--- config.mk ---
export PLATFORM = asap7
export DESIGN_NAME = inst_fetch
export DESIGN_NICKNAME = d
export VERILOG_FILES = /design/src/rtl/inst_fetch.sv
export SDC_FILE = /design/constraint.sdc
export NUM_CORES = 1
export LEC_CHECK = 0
export ABC_AREA = 1
export BUFFER_PORTS_ARGS = -buffer_cell BUFx2_ASAP7_75t_R
export CAP_MARGIN = 20
export CORE_MARGIN = 1
export CORE_UTILIZATION = 56
export CORNER = TC
export CTS_CLUSTER_DIAMETER = 25
export DETAILED_ROUTE_END_ITERATION = 10
export MAX_ROUTING_LAYER = M5
export PLACE_DENSITY_LB_ADDON = 0.15
export SYNTH_ARGS = -nofsm -noshare
export SYNTH_HDL_FRONTEND = slang
export SYNTH_SLANG_ARGS = --single-unit
--- constraint.sdc ---
# times in ps, capacitances in fF
create_clock -name clk -period 610 [get_ports clk]
set_input_delay 91.5 -clock clk [delete_from_list [all_inputs] [get_ports clk]]
set_output_delay 91.5 -clock clk [all_outputs]
set_load 3 [all_outputs]
--- src/rtl/inst_fetch.sv ---
// inst_fetch: MIPS64 fetch stage owning the PC and instruction register, fetching over a req/ack handshake.
// Optional fetch timeout with a sticky error state when IFETCH_TIMEOUT_EN is defined.
module inst_fetch #(
   parameter int ADDR_W = 64,
   parameter logic [ADDR_W-1:0] RESET_PC = '0
`ifdef IFETCH_TIMEOUT_EN
   , parameter int TIMEOUT = 255
`endif
) (
   input  logic              clk,
   input  logic              rst_n,
   input  logic              PCen,
   input  logic              PCSrc,
   input  logic              jump,
   input  logic [15:0]       branch_off,
   input  logic [25:0]       jump_idx,
   output logic              imem_req,
   output logic [ADDR_W-1:0] imem_addr,
   input  logic              imem_ack,
   input  logic [31:0]       imem_rdata,
   output logic [31:0]       ir_out,
   output logic [5:0]        opcode,
   output logic              ir_valid,
   output logic [ADDR_W-1:0] pc_out,
   output logic              fetch_err
);
   typedef enum logic [1:0] {IDLE, FETCH, DECODE, ERR} state_t;
   state_t state;
   logic [ADDR_W-1:0] pc4, bra, jmp, next_pc;
   assign pc4 = pc_out + ADDR_W'(4);
   assign bra = pc4 + {{(ADDR_W-18){branch_off[15]}}, branch_off, 2'b00};
   assign jmp = {pc4[ADDR_W-1:28], jump_idx, 2'b00};
   assign next_pc = jump ? jmp : PCSrc ? bra : pc4;
   assign imem_addr = pc_out;
   assign opcode = ir_out[31:26];
`ifdef IFETCH_TIMEOUT_EN
   logic [15:0] cnt;
`else
   assign fetch_err = 1'b0;
`endif
   always_ff @(posedge clk or negedge rst_n) begin
      if (!rst_n) begin
         state <= IDLE;
         pc_out <= RESET_PC;
         imem_req <= 1'b0;
         ir_out <= '0;
         ir_valid <= 1'b0;
`ifdef IFETCH_TIMEOUT_EN
         cnt <= '0;
         fetch_err <= 1'b0;
`endif
      end else begin
         case (state)
            IDLE: begin
               state <= FETCH;
               imem_req <= 1'b1;
`ifdef IFETCH_TIMEOUT_EN
               cnt <= '0;
`endif
            end
            FETCH: begin
               if (imem_ack) begin
                  ir_out <= imem_rdata;
                  ir_valid <= 1'b1;
                  imem_req <= 1'b0;
                  state <= DECODE;
               end
`ifdef IFETCH_TIMEOUT_EN
               else if (cnt == 16'(TIMEOUT - 1)) begin
                  fetch_err <= 1'b1;
                  imem_req <= 1'b0;
                  state <= ERR;
               end else
                  cnt <= cnt + 16'd1;
`endif
            end
            DECODE: begin
               if (PCen) begin
                  pc_out <= next_pc;
                  ir_valid <= 1'b0;
                  imem_req <= 1'b1;
                  state <= FETCH;
`ifdef IFETCH_TIMEOUT_EN
                  cnt <= '0;
`endif
               end
            end
            default: ;
         endcase
      end
   end
endmodule

# Word-level counts from Yosys, hierarchy flattened
# Index checks and enable logic that the tools add are counted.
dict set report classes {
  addsub 2
  n_eq_ne 4
  mux 11
  reduce_logical 7
}
# op count
set ops {}
lappend ops {{2-to-1 mux 64 bit} 2}
lappend ops {{adder 64 x 3 -> 64 bit (second input constant)} 1}
lappend ops {{adder 64 bit} 1}
lappend ops {{case mux 2 bit (3 select lines)} 1}
lappend ops {{AND reduction 3 bit} 2}
lappend ops {{2-to-1 mux 1 bit} 4}
lappend ops {{2-to-1 mux 2 bit} 2}
lappend ops {{!= test 2 bit (second input constant)} 2}
lappend ops {{AND reduction 2 bit} 2}
lappend ops {{case mux 1 bit (3 select lines)} 1}
lappend ops {{nonzero test 3 bit} 1}
lappend ops {{equality test 2 x 1 -> 1 bit (second input constant)} 1}
lappend ops {{equality test 2 bit (second input constant)} 1}
lappend ops {{zero test 2 bit} 1}
lappend ops {{case mux 1 bit (2 select lines)} 1}
lappend ops {{nonzero test 2 bit} 1}
dict set report totals {
  register_bits 100
  in_bits 80
  out_inout_bits 169
  elab_cells 29
}

# Longest topological paths before layout
dict set report depth {
  ltp_word 4
  depth_mapped 22
  mapped_depth_nobuf 21
}

# Worst setup path before layout
# OpenSTA, ideal clock, no wires.
dict set report synth_path {
  path_kind {flip-flop to flip-flop}
  start {reg pc_out[2], in the netlist imem_addr[2]}
  end {reg pc_out[41], in the netlist imem_addr[41]}
  setup_ps 24.9
  t_arrival_ps 500.7
  required_ps 585.1
  slack_ps 84.4
  stages_incl_launch_ff 19
  n_path_buf 0
  period_less_slack_ps 525.6
  cell_sequence {DFFASRHQNx1 > NOR2x2 > NAND2x2 > NOR2x2 > NAND2x2 > NOR2x2 > NAND2x1 > INVx2 > NOR2x2 > XOR2x2 > NAND2x2 > NOR2x1 > NAND2x1 > NOR2x1 > INVx1 > AOI21x1 > OR3x1 > AO21x1 > AOI21x1}
}
dict set report synth_between {
  elab_chain_len 4
}
# item line_no
set synth_rtl {}
lappend synth_rtl {{start: declaration} 24} ;# output logic [ADDR_W-1:0] pc_out,
lappend synth_rtl {{start signal: assignment} 79} ;# pc_out <= next_pc;
lappend synth_rtl {{adder 64 x 3 -> 64 bit *} 30} ;# assign pc4 = pc_out + ADDR_W'(4);
lappend synth_rtl {{adder 64 bit} 31} ;# assign bra = pc4 + {{(ADDR_W-18){branch_off[15]}}, branch_off, 2'b00};
lappend synth_rtl {{2-to-1 mux 64 bit} 33} ;# assign next_pc = jump ? jmp : PCSrc ? bra : pc4;
lappend synth_rtl {{2-to-1 mux 64 bit *} 33}
# Every way passes the cells marked *; elsewhere a longest branch is shown, timed or not.
# A chain may end at the register's enable or synchronous reset.

# Worst setup path after layout
dict set report layout_path {
  start {reg pc_out[3], in the netlist imem_addr[3]}
  end {reg pc_out[41], in the netlist imem_addr[41]}
}
# Same word-level chain as after synthesis.

==> flow_metrics.py <==
metrics = {
    "status": {
        "run_status": "complete, no violations",
    },
    "global_routing": {
        "grtUsageTotal_pct": 19.7,
        "first_global_vias": 16400,
        "grt_pass1_wl_um": 9030,
        "pin_count_of_the_biggest_net_entering_global_routing": 66,
        "grt-ovfl-total": 0,
    },
    "pwr": {
        "internal_power_mw": 1.13,
        "p_clk_share_pct": 4.7,
        "share_comb_of_total_power_pct": 78.8,
        "share_seq_of_total_power_pct": 16.5,
        "switchingPower_mw": 1.48,
        "design_power_total_mw": 2.61,
        "p_sw_share_pct": 56.7,
        "power.density_mw_per_mm2": 10700,
        "ir_worst_vdd_uv": 3120,
        "cellLeakagePower_nw": 164,
    },
    "placed_design": {
        "placement.io_buffers": 243,
        "placedInstanceArea_um2": 241,
        "dp_hpwl_um": 5130,
        "placed_cells_incl_taps": 2458,
        "routabilityCongestion": 0.718,
        "post_placement_setup_slack_ps": 26.4,
    },
    "sta": {
        "slew_viol_final": 0,
        "tightestPinTransition_ps": 249,
        "timing.final.hold_violations": 0,
        "slew_headroom_pct": 22.3,
        "final_critical_path_setup_slack_ps": 20.5,
        "tns_ps": 0,
        "fmax_mhz": 1700,
        "post_route_fraction_of_the_period_consumed_by_the_critical_path_pct": 96.6,
        "fin_worst_skew_ps": 7.85,
        "rsz0062_at_grt": "no",
        "fin_worst_hold_slack_ps": 25.1,
        "final_period_demand_of_the_worst_path_ps": 590,
        "setup_viol_count_final": 0,
    },
    "clocking": {
        "hold_buffers": 0,
        "cts_sinks": 97,
        "clockBufferDepth": 2,
        "cts_root_buf": "BUFx4_ASAP7_75t_R",
        "cts_tree": "done",
        "cts_made_buffers": 9,
        "cts-resized-gates": 0,
        "postCtsSetupRepairBufs": 0,
        "worst_skew_pair.late_latency_ps": 78,
        "htree_levels": 3,
        "clk_pin_slew_ps": 32,
    },
    "route": {
        "route.detailed.drc": 0,
        "routed_length_on_m4_um": 643,
        "vias": 18300,
        "per_cell_routed_wire_length_um": 2.46,
        "detail_route.wirelength_um": 6090,
        "dr.pass1.iters": 4,
        "drt-initial-drc-count": 309,
        "via_per_inst": 7.37,
        "detail_route.wirelength.m2_um": 2040,
        "detail-route-antenna-nets": 0,
        "m3_wirelength_um": 3150,
    },
    "finish": {
        "finish.utilization_pct": 62.3,
        "antennaDiodeCount": 0,
        "stdcell_count": 2476,
        "finish.instance_area_um2": 244,
        "num-nets-final": 2407,
        "post_route_cells_drive_above_1_share_pct": 25.3,
        "area_growth_syn_to_layout_pct": 10.1,
        "fillCellCount": 2277,
    },
    "setup_path": {
        "worstPathBufferInverterCount": 2,
        "timing.critical_path.slowest_stage_cell": "DFFASRHQNx1_ASAP7_75t_R",
        "cp_slowest_stage_delay_ps": 77,
        "worst-path-max-fanout": 7,
        "timing.critical_path.required_ps": 666,
        "timing.critical_path.from": "imem_addr[3]",
        "cpLargestDelayFamily": "simple AND/OR/NAND/NOR gates",
        "crit_path_start_kind": "flip-flop",
        "worst-endpoint-arrival_ps": 645,
        "critical_path.cell_chain": "NOR2x2 > NAND2x2 > NOR2x2 > NAND2x2 > NOR2x2 > NAND2x1 > INVx2 > NOR2x2 > XOR2x2 > NAND2x2 > NOR2x1 > NAND2x1 > NOR2x1 > INVx1 > AOI21x1 > OR3x1 > AO21x1 > AOI21x1",
        "worstSetupEndpointType": "flip-flop",
        "reg2reg_launch_point": "imem_addr[3]",
        "crit_top_cell": "NOR2x2_ASAP7_75t_R",
        "setup.worst_path.class": "reg2reg",
    },
    "floorplanning": {
        "dieArea_um2": 479,
        "die_w_um": 21.9,
        "core.rowCount": 73,
        "initial_core_util_pct": 56.6,
        "ioPinCount": 249,
        "die_y_um": 21.9,
        "coreArea_um2": 391,
    },
    "job": {
        "cap_violations": 0,
    },
    "yosys": {
        "synth_seq_cells": 97,
        "synth_seq_area_share_pct": 16.6,
        "post_syn_instances": 2068,
        "postSynthAreaPerCell_um2": 0.107,
        "synth_top_flop_cell": "DFFASRHQNx1_ASAP7_75t_R",
        "synthArstFlopShare_pct": 100,
        "post_synth_num_cell_types": 39,
        "ys_warn_count": 1,
        "synth_area_um2": 221,
    },
    "worst_hold_path": {
        "timing.hold.worst.start": "PCen",
        "holdCritPathClass": "in2reg",
    },
}
## final timing paths
| kind | to | slack, ps | cells past startpoint |
|---|---|---|---|
| worst max-delay path | imem_addr[41] | 20 | 18 |
| worst min-delay path | state[1] | 25 | 2 |
| worst max register to register | imem_addr[41] | 20 | 18 |
| worst min register to register | state[1] | 57 | 1 |
| max in group asynchronous | imem_addr[13] | 413 | 2 |
| min in group asynchronous | ir_out[12] | 29 | 1 |
## layer usage
layer | up-vias | track usage [%] | share of wire [%]
M6 | 0 | - | 0
M2 | 9904 | 32.2 | 33
M4 | 201 | 3.21 | 11
M1 | 6852 | - | -
M3 | 1300 | 33.3 | 52
M5 | 0 | 4.41 | 4.1
M7 | - | - | 0
## Yosys cell counts, types with 8 or more instances
cell	number	share of area, %
OAI22x1_ASAP7_75t_R	12	0.79
XOR2x2_ASAP7_75t_R	100	7.2
OR2x2_ASAP7_75t_R	8	0.32
AO22x1_ASAP7_75t_R	15	0.89
NAND2x2_ASAP7_75t_R	22	1.4
AO21x1_ASAP7_75t_R	132	5.2
NOR2x1_ASAP7_75t_R	314	12
AND3x1_ASAP7_75t_R	13	0.51
INVx2_ASAP7_75t_R	15	0.40
AOI21x1_ASAP7_75t_R	163	8.6
DFFASRHQNx1_ASAP7_75t_R	97	17
NOR2x2_ASAP7_75t_R	25	1.6
NAND2x1_ASAP7_75t_R	292	12
AND2x2_ASAP7_75t_R	41	1.6
OAI21x1_ASAP7_75t_R	182	9.6
BUFx2_ASAP7_75t_R	130	4.3
NAND3x1_ASAP7_75t_R	44	3.2
OA21x2_ASAP7_75t_R	57	2.6
AOI22x1_ASAP7_75t_R	12	0.79
INVx1_ASAP7_75t_R	335	6.6
NOR3x1_ASAP7_75t_R	12	0.87
## power groups by stage
| stage | logic (mW) | registers, mW | clock network [mW] |
|---|---|---|---|
| after floorplan | 1.71 | 0.420 | 0 |
| after detailed placement | 2.04 | 0.435 | 0 |
| final | 2.05 | 0.429 | 0.122 |
| after global routing | 2.13 | 0.434 | 0.130 |
| after CTS | 2.05 | 0.429 | 0.123 |
| after global placement | 2.03 | 0.434 | 0 |
## placed cells by master, fill, tap and decap left out, types with 15 or more instances in the layout
| cell | count |
|---|---|
| INVx1_ASAP7_75t_R | 333 |
| OA21x2_ASAP7_75t_R | 57 |
| NAND3x1_ASAP7_75t_R | 44 |
| NAND2x2_ASAP7_75t_R | 22 |
| AOI21x1_ASAP7_75t_R | 163 |
| AND2x2_ASAP7_75t_R | 41 |
| BUFx3_ASAP7_75t_R | 37 |
| NOR2x2_ASAP7_75t_R | 25 |
| NAND2x1_ASAP7_75t_R | 292 |
| INVx2_ASAP7_75t_R | 16 |
| OAI21x1_ASAP7_75t_R | 182 |
| DFFASRHQNx1_ASAP7_75t_R | 97 |
| AO22x1_ASAP7_75t_R | 15 |
| AO21x1_ASAP7_75t_R | 132 |
| XOR2x2_ASAP7_75t_R | 100 |
| NOR2x1_ASAP7_75t_R | 314 |
| BUFx2_ASAP7_75t_R | 242 |
| TIEHIx1_ASAP7_75t_R | 97 |
## state kept, by name, summed over array words and instances, names as in the netlist
signal and count:
imem_addr 62, ir_out 32, ir_valid 1, state 2
## cells by family (layout without fill, tap and decap cells)
logic type               Yosys count  after routing  share of synthesized area (%)
flip-flops                        97             97                           16.6
XOR/XNOR                         106            106                           7.68
buffers and inverters            487            649                           11.6
AND/OR/NAND/NOR                  785            785                           34.3
AO/OA/AOI/OAI                    586            586                           29.4
other                              2            102                         0.0395
adder cells (fa/ha/maj)            5              5                          0.362
## layout make-up
cell class,count,area [um^2],share of cell area (%)
tap,146,4.26,1.75
clock inverter,6,1.12,0.461
inverter,350,15.6,6.39
sequential,97,36.8,15.1
clock buffer,10,1.12,0.461
timing repair buffer,283,21.5,8.84
multi-input combinational,1482,159,65.2
tie,102,4.46,1.83
Note: power is estimated with default switching activity, not from simulation.
